File: config.mk
export PLATFORM = ihp-sg13g2
export DESIGN_NAME = slot_fifo_flat
export DESIGN_NICKNAME = d
export VERILOG_FILES = /design/src/rtl/slot_fifo_if.sv /design/src/rtl/slot_fifo.sv /design/src/flat_wrapper.sv
export SDC_FILE = /design/constraint.sdc
export NUM_CORES = 1
export LEC_CHECK = 0
export BUFFER_PORTS_ARGS = -buffer_cell sg13g2_buf_2
export CAP_MARGIN = 20
export CORE_UTILIZATION = 50
export DETAILED_ROUTE_END_ITERATION = 12
export GPL_ROUTABILITY_DRIVEN = 0
export HOLD_SLACK_MARGIN = 0.03
export PLACE_DENSITY = 0.72
export RECOVER_POWER = 25
export SLEW_MARGIN = 20
export SYNTH_ARGS = -nofsm -noshare
export SYNTH_HDL_FRONTEND = slang
export SYNTH_SLANG_ARGS = --single-unit
File: constraint.sdc
create_clock -name clk -period 1.8 [get_ports clk]
set_input_delay 0.27 -clock clk [delete_from_list [all_inputs] [get_ports clk]]
set_output_delay 0.27 -clock clk [all_outputs]
set_load 0.1 [all_outputs]
File: src/rtl/slot_fifo_if.sv
// rtl/slot_fifo_if.sv - producer/consumer signal bundle for slot_fifo
interface slot_fifo_if #(
  parameter int DATA_WIDTH = 8
);
  logic [DATA_WIDTH-1:0] data_write;
  logic                  write;
  logic                  full;
  logic                  almost_full;
  logic [DATA_WIDTH-1:0] data_read;
  logic                  next_read;
  logic                  empty;

  // master drives push/pop requests; slave is the FIFO itself
  modport master (
    output data_write, write, next_read,
    input  full, almost_full, data_read, empty
  );

  modport slave (
    input  data_write, write, next_read,
    output full, almost_full, data_read, empty
  );
endinterface

File: src/rtl/slot_fifo.sv
// rtl/slot_fifo.sv - first-word-fall-through FIFO with one slot of almost_full slack
module slot_fifo #(
  parameter int NUM_SLOTS     = 4,
  parameter int LOG_NUM_SLOTS = 2,
  parameter int DATA_WIDTH    = 8
) (
  input logic         clk,
  input logic         rst,
  slot_fifo_if.slave  bus
);
  localparam int unsigned DEPTH_I = NUM_SLOTS;
  localparam int unsigned LAST_I  = NUM_SLOTS - 1;
  localparam logic [LOG_NUM_SLOTS:0]   DEPTH    = DEPTH_I[LOG_NUM_SLOTS:0];
  localparam logic [LOG_NUM_SLOTS:0]   AF_LEVEL = LAST_I[LOG_NUM_SLOTS:0];
  localparam logic [LOG_NUM_SLOTS-1:0] LAST     = LAST_I[LOG_NUM_SLOTS-1:0];

  logic [DATA_WIDTH-1:0]    mem_q [NUM_SLOTS];
  logic [LOG_NUM_SLOTS-1:0] wr_ptr_q, wr_ptr_d;
  logic [LOG_NUM_SLOTS-1:0] rd_ptr_q, rd_ptr_d;
  logic [LOG_NUM_SLOTS:0]   count_q, count_d;
  logic                     push, pop;

  // acceptance uses registered occupancy only, so full+both pops and empty+both pushes
  assign push = bus.write     && (count_q != DEPTH);
  assign pop  = bus.next_read && (count_q != '0);

  assign bus.full        = (count_q == DEPTH);
  assign bus.almost_full = (count_q >= AF_LEVEL);
  assign bus.empty       = (count_q == '0);
  assign bus.data_read   = mem_q[rd_ptr_q];

  always_comb begin
    wr_ptr_d = wr_ptr_q;
    rd_ptr_d = rd_ptr_q;
    count_d  = count_q;
    if (push) begin
      wr_ptr_d = (wr_ptr_q == LAST) ? '0 : wr_ptr_q + 1'b1;
    end
    if (pop) begin
      rd_ptr_d = (rd_ptr_q == LAST) ? '0 : rd_ptr_q + 1'b1;
    end
    if (push && !pop) begin
      count_d = count_q + 1'b1;
    end else if (pop && !push) begin
      count_d = count_q - 1'b1;
    end
  end

  always_ff @(posedge clk or posedge rst) begin
    if (rst) begin
      wr_ptr_q <= '0;
      rd_ptr_q <= '0;
      count_q  <= '0;
    end else begin
      wr_ptr_q <= wr_ptr_d;
      rd_ptr_q <= rd_ptr_d;
      count_q  <= count_d;
    end
  end

  // storage is cleared on reset so data_read reads zero straight out of reset
  always_ff @(posedge clk or posedge rst) begin
    if (rst) begin
      for (int i = 0; i < NUM_SLOTS; i++) begin
        mem_q[i] <= '0;
      end
    end else if (push) begin
      mem_q[wr_ptr_q] <= bus.data_write;
    end
  end
endmodule

File: src/flat_wrapper.sv
// flat-port wrapper written by rule: the top's interface ports become plain ports
module slot_fifo_flat 
#(
  parameter int NUM_SLOTS     = 4,
  parameter int LOG_NUM_SLOTS = 2,
  parameter int DATA_WIDTH    = 8
)
  (clk, rst, bus_data_write, bus_write, bus_next_read, bus_full, bus_almost_full, bus_data_read, bus_empty);
  slot_fifo_if #(.DATA_WIDTH(DATA_WIDTH)) bus_i ();
  input logic clk;
  input logic rst;
  input wire logic [$bits(bus_i.data_write)-1:0] bus_data_write;
  input wire logic [$bits(bus_i.write)-1:0] bus_write;
  input wire logic [$bits(bus_i.next_read)-1:0] bus_next_read;
  output wire logic [$bits(bus_i.full)-1:0] bus_full;
  output wire logic [$bits(bus_i.almost_full)-1:0] bus_almost_full;
  output wire logic [$bits(bus_i.data_read)-1:0] bus_data_read;
  output wire logic [$bits(bus_i.empty)-1:0] bus_empty;
  assign bus_i.data_write = bus_data_write;
  assign bus_i.write = bus_write;
  assign bus_i.next_read = bus_next_read;
  assign bus_full = bus_i.full;
  assign bus_almost_full = bus_i.almost_full;
  assign bus_data_read = bus_i.data_read;
  assign bus_empty = bus_i.empty;
  slot_fifo #(.NUM_SLOTS(NUM_SLOTS), .LOG_NUM_SLOTS(LOG_NUM_SLOTS), .DATA_WIDTH(DATA_WIDTH)) u_core (.clk(clk), .rst(rst), .bus(bus_i));
endmodule
==> results.txt, run 1 <==
* Critical Path Start: u_core.rd_ptr_q[1]
- Number of tapcells: 0
- Using the TritonRoute via totals, the vias-per-cell ratio works out to 6.90.
* Endpoint class of the critical path: primary output
- Total setup buffers inserted after CTS: 0
- Count of input and output buffers: 22
- Area of the core: 0.00606 mm²
* Tot GR Track Use: 5.58%
- STA classifies the critical path startpoint as a register.
- Total number of yosys warnings: 1
* Worst endpoint required time: approximately 1.5 ns
- Violation count after the first detailed-route iteration: 51
* Critical Path AT: 1.28 ns
* Type of the worst setup path: register to primary output
- Clock tree root driver cell: buf_4
- The clock drives 39 sinks.
- Endpoint of the worst hold path: u_core.mem_q[5]
- Setup repair after global routing missed its margin: no
* Worst Tran Pin Value: 0.658 ns
* Starting density of the core: a little over half
* Row Count: 20
- Routed wire per std cell: 30.3 µm
- The number of global-route vias before repair came to 1,243.
* Hold-fix buffers at CTS: 0
- Die area: 0.0134 mm²
- Among cell families on the critical path, the largest total delay comes from buffers and inverters.
* Internal reg-to-reg setup slack: 0.43 ns
* Number of antenna violations at the first check in global routing: 0
* Post-synthesis sequential area ratio: 58.7%
- The startpoint identified for the worst register-to-register timing path is u_core.count_q[2].
- The tightest min-delay check is of the primary input to register type.
* Cell count after placement: 152
* Number of remaining DRC errors: 0
* Number of nets in the layout: 175
- The total overflow left after global routing is 0.
- The number of cells on the worst reg-to-reg path is 4.
- In this run the tightest slew margin relative to its limit is 73.8%.
- Detailed routing placed a total of 2280 µm of wire on Metal3.
* Post-detailed-route count of antenna-violating nets: 0
- The die is 116 µm tall.
- Number of synthesized register bits: 39
- After detailed routing, the wire length on Metal2 is about 2600 µm.
* I/O pin cnt: 23
* Most frequent standard cell in the layout excluding fill and tap cells: dfrbpq_1
* Largest stage delay on the critical path: 0.38 ns
- Summed over all failing endpoints, the final setup total negative slack is 0 ns.
- Chip width: 116 µm
- The smallest clock period supported by the final layout is computed as 1.55 ns.
- The slowest stage of the critical path is the dfrbpq_1 cell.
- Across the run, the number of max-cap violations was 0.
* Maximum buffer depth of the clock tree: 2
- Setup violations remaining at the end of the flow were counted as 0.
* Cell area after synthesis: 0.00325 mm²
* Detailed-routing iteration count for the pre-antenna-repair pass: 4
- The final layout contains routed wiring with a total length of between 4000 and 5000 µm.
* Critical path, cell by cell: buf_1, mux4_1, buf_2
* Clock latency on the worst-skew pair: 0.22 ns
- Detailed placement ended at an HPWL of 3610 µm.
* Post-CTS Resized: 0
* Number of max-fanout violations in the final report: 0
- After synthesis, the netlist uses 22 different library cells.
- Total via count after detailed routing: 1,118
- Relative to the synthesized area, the layout overhead comes to 11.4%.
- The first global-routing pass estimated 8140 µm of wire.
- Averaged over all synthesized cells, the footprint is 26.2 µm².
- The top cell types in the final layout, fill and taps aside, are dfrbpq_1, mux2_1, buf_2.
- Fin. max-slew vios: 0
* Filler-free cell count of the finished design: 162
* Layout cell share with drive strength beyond 1: 20.4%
- Critical Path Fanout Max: 7
- The clock tree synthesis step divided the H-tree into 3 levels.
* Final hold violation count: 0
- Outcome: completed
- After clock tree synthesis, the clock-pin slew on the worst setup and hold paths is roughly 0.040 ns.
- The routed design uses ~69 µm of Metal4 wire.
- Mapped Cells: 124
- The repair_antennas step left the layout with diodes totalling 0.
- Entering global routing, the biggest net connects 9 pins.
- For this run, the top clock speed supported by timing is 0.646 GHz.
- Worst clock skew on the final layout: between 0.004 and 0.005 ns
* Fill count: 294
- Area occupied by multi-input gates: 0.00127 mm²
* Hold Path Depth: 2
* Sum of buffers and inverters on the critical path: 2
- The sequential cells in the finished layout cover a total of 0.00191 mm².
* Final clock period utilization by the worst path: 86.0%
- Hold path startpoint: bus_data_write[5]
- Inserted Clock Buffers: 9
- TritonCTS clock tree: built
* Synthesized netlist net count: approximately 140
- The worst register-to-register path ends at u_core.mem_q[7].
[per-stage QoR]
stage	setup WS, ns	cell area [µm²]	utilization, %	hold WS (ns)
finish	0.251	3630	59.8	0.256
global route	0.174	3630	59.8	0.245
CTS	0.240	3630	59.9	0.247
detailed placement	0.435	3490	57.6	0.310
global placement	0.476	3490	57.6	0.308
floorplan	0.0708	3250	-	0.291
[routing by layer]
| metal | GRT usage [%] | part of all wire [%] |
|---|---|---|
| Metal5 | 0 | 0 |
| Metal4 | 0 | 1.4 |
| Metal3 | 9.13 | 46 |
| Metal2 | 13.8 | 52 |
[worst max-delay path by stage]
stage / to / depth (start not counted)
2_1_floorplan: u_core.rd_ptr_q[1] / 4
3_3_place_gp: u_core.mem_q[6] / 4
3_5_place_dp: u_core.mem_q[0] / 4
4_1_cts: bus_data_read[3] / 3
5_1_grt: bus_data_read[3] / 3
6_report: bus_data_read[3] / 3
[layout make-up]
type                            count  share of cell area, %
Clock buffer                        9                   3.60
Clock inverter                      1                  0.150
Inverter                            3                  0.450
Multi-Input combinational cell     75                   35.0
Sequential cell                    39                   52.7
Timing Repair Buffer               35                   8.11
[cell usage after synthesis]
| cell | n | share of area (%) |
|---|---|---|
| inv_1 | 3 | 0.50 |
| dfrbpq_1 | 39 | 59 |
| a21oi_1 | 3 | 0.84 |
| mux4_1 | 8 | 9.4 |
| buf_1 | 3 | 0.67 |
| o21ai_1 | 3 | 0.84 |
| nor2_1 | 2 | 0.45 |
| xnor2_1 | 3 | 1.3 |
| nand2b_1 | 5 | 1.4 |
| a221oi_1 | 1 | 0.45 |
| and4_1 | 1 | 0.45 |
| nand2_1 | 1 | 0.22 |
| nand3_1 | 1 | 0.28 |
| nand3b_1 | 1 | 0.39 |
| nand4_1 | 2 | 0.67 |
| buf_2 | 4 | 1.1 |
| nor2b_1 | 3 | 0.84 |
| a21o_1 | 2 | 0.78 |
| xor2_1 | 1 | 0.45 |
| nor3_2 | 2 | 1.0 |
| mux2_1 | 33 | 18 |
| nor3_1 | 3 | 0.84 |
[registers in the layout (all words and copies together) (netlist names)]
name / count
u_core.rd_ptr_q: 2
u_core.wr_ptr_q: 2
u_core.mem_q: 32
u_core.count_q: 3
[logic make-up after synthesis]
logic type	after synthesis	share of synthesized area, %
muxes	41	27.8
AOI/OAI and AO/OA	9	2.90
xor gates and xnor gates	4	1.78
buffers and inverters	10	2.29
DFF	39	58.7
and+or+nand+nor	21	6.53
Power of run 1 is left out: the tool's default activity adds up to more than one toggle a clock period on the data nets, which glitch-free logic cannot reach.
==> inputs of run 2 (changes only) <==
--- a/config.mk
+++ b/config.mk
@@ -5,13 +5,13 @@
 export SDC_FILE = /design/constraint.sdc
 export NUM_CORES = 1
 export LEC_CHECK = 0
-export BUFFER_PORTS_ARGS = -buffer_cell sg13g2_buf_2
 export CAP_MARGIN = 20
 export CORE_UTILIZATION = 50
 export DETAILED_ROUTE_END_ITERATION = 12
+export DONT_BUFFER_PORTS = 1
 export GPL_ROUTABILITY_DRIVEN = 0
 export HOLD_SLACK_MARGIN = 0.03
-export PLACE_DENSITY = 0.72
+export PLACE_DENSITY = 0.68
 export RECOVER_POWER = 25
 export SLEW_MARGIN = 20
 export SYNTH_ARGS = -nofsm -noshare
==> run 2 against run 1 <==
Against the previous run: die area unchanged; register-to-register slack got worse by 0.05 ns; critical path type unchanged; worst setup slack got worse by 0.042 ns; routed wire length decreased by 1.6%; non-clock buffer count decreased by 24; hold slack got worse by 0.084 ns; count of clock-buffer cells in the layout unchanged.
==> results.txt, run 2 (synthesis gave the netlist of run 1 again) <==
- Dividing the detail-routed via count by the number of cells gives 7.42.
* Largest net degree at the start of global routing: 10
- I/O pin cnt: 23
* Count of input and output buffers: 0
* GRT Metal3 Usage: 8.64%
* Setup repair after global routing missed its margin: no
- Once detail routing completed, the nets flagged for antenna violations numbered 0.
- In the final layout, flip-flops and latches occupy between 0.0015 and 0.002 mm².
- Highest attainable clock frequency: approximately 0.63 GHz
- Dividing the detail-routed wire length by the instance count gives 35.1 µm.
- TritonCTS built the clock tree.
- Hold repair after CTS inserted 0 buffers.
- Number of nets in the layout: around 150
- The register with the most flip-flops in the layout has 32 of them.
- In this run, CTS created clock tree buffers numbering 9.
- Die area: 0.0134 mm²
- Clock latency on the worst-skew pair: 0.22 ns
* HPWL after DPL: about 3500 µm
- Reg with most FFs: u_core.mem_q
- Type of the worst setup path: register to primary output
- Counting along the longest clock path gives a buffer depth of 2.
- After clock tree synthesis, the repair step resized 0 gates.
- For the final routed database, the setup TNS stands at 0 ns.
* Number of clock sinks seen by CTS: 39
* Final clock period utilization by the worst path: 88.4%
- Type of the tightest min-delay check: primary input to register
- Final hold violation count: 0
- Worst Tran Pin Value: approximately 0.7 ns
* Layer with the highest usage: Metal2
- Minimum hold slack: 0.172 ns
- Layout cell share with drive strength beyond 1: 7.97%
* Most frequent standard cell in the layout excluding fill and tap cells: dfrbpq_1
* Chip Height: between 100 and 150 µm
- Most frequent cells in the layout: dfrbpq_1, mux2_1, buf_1
- Across every metal layer, demand over resource in global routing totals 5.38%.
- Data on the critical path arrives at its endpoint at 1.32 ns.
- Global-route Metal2 utilization: 13.5%
* Chip width: 116 µm
* Metal4 GRT Util: 0%
* Worst endpoint required time: 1.53 ns
* Min cycle time layout: 1.59 ns
* Fill count: 299
- Area occupied by multi-input gates: 0.00127 mm²
* Number of remaining DRC errors: 0
- The number of antenna violations at the first check in global routing came to 0.
* Layout overhead on the synthesized area: 4.85%
- Area of the core: 0.00606 mm²
* Total setup buffers inserted after CTS: 0
- The number of global-route vias before repair was 1,131.
- For the final database, setup skew stands at 0.00565 ns.
- For this run, the number of standard cells in the final layout without fillers is 138.
- Final core utilization: 56.3%
* Slew margin rel.: 71.9%
- The cell sitting at the root of the clock tree is a buf_4.
- MaxCap Viol Count: 0
* Regs by FF count: u_core.mem_q: 32 flops, u_core.count_q: 3 flops
- Violation count after the first detailed-route iteration: 57
- Endpoint class of the critical path: primary output
* Final setup viols: 0
- The clock tree synthesis step divided the H-tree into 3 levels.
- Starting density of the core: 53.7%
- Type of element launching the critical path: register
* Row Count: 20
- Global-route wire length before repair: ~7800 µm
* Fin. max-slew vios: 0
- The number of max-fanout violations in the final report came to 0.
- Final global-route overflow total: 0
- Number of tapcells: 0
- Detailed-route wire length: between 4000 and 5000 µm
- Detailed-routing iteration count for the pre-antenna-repair pass: 4
* Cell count after placement: approximately 130
* Critical Path Fanout Max: 7
* Total via count after detailed routing: 1,024
* Clock-pin slew on the worst setup and hold paths: around 0.040 ns
- The repair_antennas step left the layout with diodes totalling 0.
- Outcome: completed
-- run 2: changes by cell type in the layout (fill, tap and decap cells not counted), sizes merged --
cell	before	now
buf	44	20
-- run 2: final cells by class --
type,count,share of cell area (%)
flip-flops and latches,39,56.0
multi-input cells,75,37.2
clock buffers,9,3.83
repair buffers,11,2.34
inverters,3,0.479
clock inverters,1,0.160
-- run 2: per-layer routing --
layer	wire length (µm)	part of all wire, %	vias to the layer above
Metal1	-	-	521
Metal2	2570	53	495
Metal3	2250	46	8
Metal4	23	0.48	0
Metal5	0	0	-
-- run 2: path summary, 6_finish.rpt --
kind	depth (start not counted)	endpoint	startpoint	slack, ns
max	2	bus_data_read[6]	u_core.rd_ptr_q[1]	0.21
min	1	u_core.mem_q[12]	bus_data_write[4]	0.17
max reg2reg	4	u_core.mem_q[1]	u_core.count_q[2]	0.38
min reg2reg	1	u_core.mem_q[24]	u_core.mem_q[24]	0.32
max in group asynchronous	3	u_core.mem_q[22]	rst	1.01
min in group asynchronous	1	u_core.mem_q[5]	rst	0.25
-- run 2: through the flow --
step                area [µm²]  setup WS (ns)
finish                    3410          0.209
global route              3410          0.130
CTS                       3410          0.173
detailed placement        3270          0.369
global placement          3270          0.401
floorplan                 3250         0.0708
-- run 2: worst max-delay path: stages, from the launching register on --
cell	delay (ns)
dfrbpq_1	0.37
buf_1	0.22
mux4_1	0.52
Power of run 2 is left out for the same reason.
==> inputs of run 3 (changes only) <==
--- a/config.mk
+++ b/config.mk
@@ -6,12 +6,12 @@
 export NUM_CORES = 1
 export LEC_CHECK = 0
 export CAP_MARGIN = 20
-export CORE_UTILIZATION = 50
+export CORE_UTILIZATION = 40
+export CTS_BUF_LIST = sg13g2_buf_4
 export DETAILED_ROUTE_END_ITERATION = 12
 export DONT_BUFFER_PORTS = 1
 export GPL_ROUTABILITY_DRIVEN = 0
 export HOLD_SLACK_MARGIN = 0.03
-export PLACE_DENSITY = 0.68
 export RECOVER_POWER = 25
 export SLEW_MARGIN = 20
 export SYNTH_ARGS = -nofsm -noshare
==> constraint.sdc (replaced) <==
create_clock -name clk -period 1.8 [get_ports clk]
set_input_delay 0.27 -clock clk [delete_from_list [all_inputs] [get_ports clk]]
set_output_delay 0.27 -clock clk [all_outputs]
set_load 0.02 [all_outputs]
==> run 3 against run 2 <==
Against the previous run: worst setup slack better by 0.16 ns; critical path depth stayed put; flip-flop and latch count is the same; register-to-register slack gained 0.15 ns; global-route usage is 0.57 points lower; via count is 0.39% lower; core utilization decreased by 12 points; first-iteration DRC count rose by 39%.
==> results.txt, run 3 (synthesis gave the netlist of run 1 again) <==
* Outcome: completed
- Once detail routing completed, the nets flagged for antenna violations numbered 0.
* Max FFs per register: 32
- Type of element launching the critical path: register
* Inserted Clock Buffers: 9
- Violation count after the first detailed-route iteration: 79
* Slew margin rel.: 82.1%
- Number of remaining DRC errors: 0
- Ranked by flip-flop count, first place goes to u_core.mem_q.
- Detailed-routing iteration count for the pre-antenna-repair pass: 4
- Metal4 GRT Util: 0%
- Most frequent standard cell in the layout excluding fill and tap cells: dfrbpq_1
- Largest net degree at the start of global routing: 10
- Layout overhead on the synthesized area: 5.52%
- Antenna diode count: 0
- Number of max-fanout violations in the final report: 0
* Final-layout setup total negative slack: 0 ns
* Worst endpoint required time: 1.53 ns
- Setup WS post-layout: 0.366 ns
- The worst-case IR drop observed on VDD is 0.00369 V.
* Count of input and output buffers: 0
* Critical Path Fanout Max: 7
- Global-route Metal2 utilization: 13.0%
- The min-delay analysis places its worst path in the category primary input to register.
* Post-CTS Resized: 0
* Type of the worst setup path: register to primary output
* Global-route wire length before repair: slightly below 8000 µm
- Detailed-route wire length: 5070 µm
- Clock-pin slew on the worst setup and hold paths: 0.04 ns
* Maximum buffer depth of the clock tree: 2
* Highest attainable clock frequency: 0.697 GHz
- The clock net in this run drives a total of 39 sinks.
- Leaving out fill and tap cells, the most frequent cells in the layout are dfrbpq_1, mux2_1, buf_1.
- Total setup buffers inserted after CTS: 0
- For this design the top-level I/O count stands at 23.
- Using the TritonRoute via totals, the vias-per-cell ratio works out to 7.23.
- The die is 125 µm tall.
- The initial utilization of the core area, before any placement, comes to a little over two fifths.
* Area occupied by multi-input gates: 0.00127 mm²
- Regs by FF count: u_core.mem_q: 32 flops, u_core.count_q: 3 flops
- The region available for standard cell placement spans 0.00780 mm².
- Row Count: 23
- Metal2 is the most crowded layer.
- Final hold violation count: 0
* Number of antenna violations at the first check in global routing: 0
- Fill cells in the final layout number 434.
* MaxCap Viol Count: 0
- At the later pin of the worst-skew pair, clock insertion delay measures around 0.22 ns.
- Htree depth: 3
- Final global-route overflow total: 0
- Combined flip-flop and latch cell area: 0.00191 mm²
- Critical Path AT: 1.16 ns
* Tot GR Track Use: 4.81%
- Timing analysis after detailed placement gives a worst setup slack of 0.546 ns.
* Via count of the first global-routing pass: 1,082
* Power per cell area: slightly below 1000 mW/mm²
- Measured on the finished design, the core utilization comes to approximately 44%.
- Setup violations remaining at the end of the flow were counted as 0.
* Worst Tran Pin Value: around 0.45 ns
* Layout cell share with drive strength beyond 1: 7.80%
- For this run, the post-layout net count is between 150 and 200.
- Total leakage power: 0.294 µW
* Die area: around 0.016 mm²
- Across the placement rows, the number of tap cells is 0.
- Worst clock skew on the final layout: 0.00513 ns
- Final clock period utilization by the worst path: 79.7%
- Global routing consumed, on the Metal3 layer, 7.04% of the routing resources.
* Setup repair after global routing missed its margin: no
- TritonCTS clock tree: built
- Min cycle time layout: between 1 and 1.5 ns
- Across all layers, the routed design uses 1,020 vias.
- The wire-length estimate of the detail-placed layout is 3730 µm.
- Hold-fix buffers at CTS: 0
- Chip width: roughly 130 µm
* Endpoint class of the critical path: primary output
* Fin. max-slew vios: 0
- Clock tree root driver cell: buf_4
- After detailed routing, the average wire length per cell comes to 35.9 µm.
run 3: changes by cell type in the layout (fill, tap and decap cells not counted), sizes merged:
cell  delta
buf      +3
run 3: metal layers:
layer   wire (µm)  share of wire, %
Metal2       2870                57
Metal3       2170                43
Metal4         21              0.41
Metal5          0                 0
run 3: final cells by class:
class / instances / share of cell area, %
repair buffers: 14 / 2.96
clock inverters: 1 / 0.159
multi-input cells: 75 / 36.9
clock buffers: 9 / 3.81
flip-flops and latches: 39 / 55.7
inverters: 3 / 0.476
run 3: critical path, cell delays in order, from the launching register on:
cell      delay, ns
dfrbpq_1       0.37
buf_1          0.23
mux4_1         0.34
run 3: path summary, 6_finish.rpt:
check,slack (ns),end,from,cells after the start
setup reg to reg,0.53,u_core.mem_q[22],u_core.count_q[0],4
min in group asynchronous,0.27,u_core.rd_ptr_q[1],rst,1
max in group asynchronous,1.07,u_core.mem_q[12],rst,3
hold reg to reg,0.32,u_core.mem_q[13],u_core.mem_q[13],1
setup / recovery,0.37,bus_data_read[2],u_core.rd_ptr_q[1],2
hold / removal,0.17,u_core.rd_ptr_q[0],bus_next_read,2
run 3: power breakdown:
part | total [µW] | switching (µW) | internal [µW]
Clock | 376 | 191 | 185
Combinational | 940 | 391 | 549
Sequential | 1980 | 213 | 1770
run 3: per-stage QoR:
| step | cells | cell area, µm² | hold slack (ns) | total power [µW] |
|---|---|---|---|---|
| 2_1_floorplan | 124 | 3250 | 0.291 | 2760 |
| 3_3_place_gp | 131 | 3300 | 0.307 | 2920 |
| 3_5_place_dp | 131 | 3300 | 0.311 | 2960 |
| 4_1_cts | 141 | 3430 | 0.164 | 3330 |
| 5_1_grt | 141 | 3430 | 0.141 | 3460 |
| 6_report | 141 | 3430 | 0.166 | 3300 |
No activity file was read; power rests on OpenSTA's default activity.
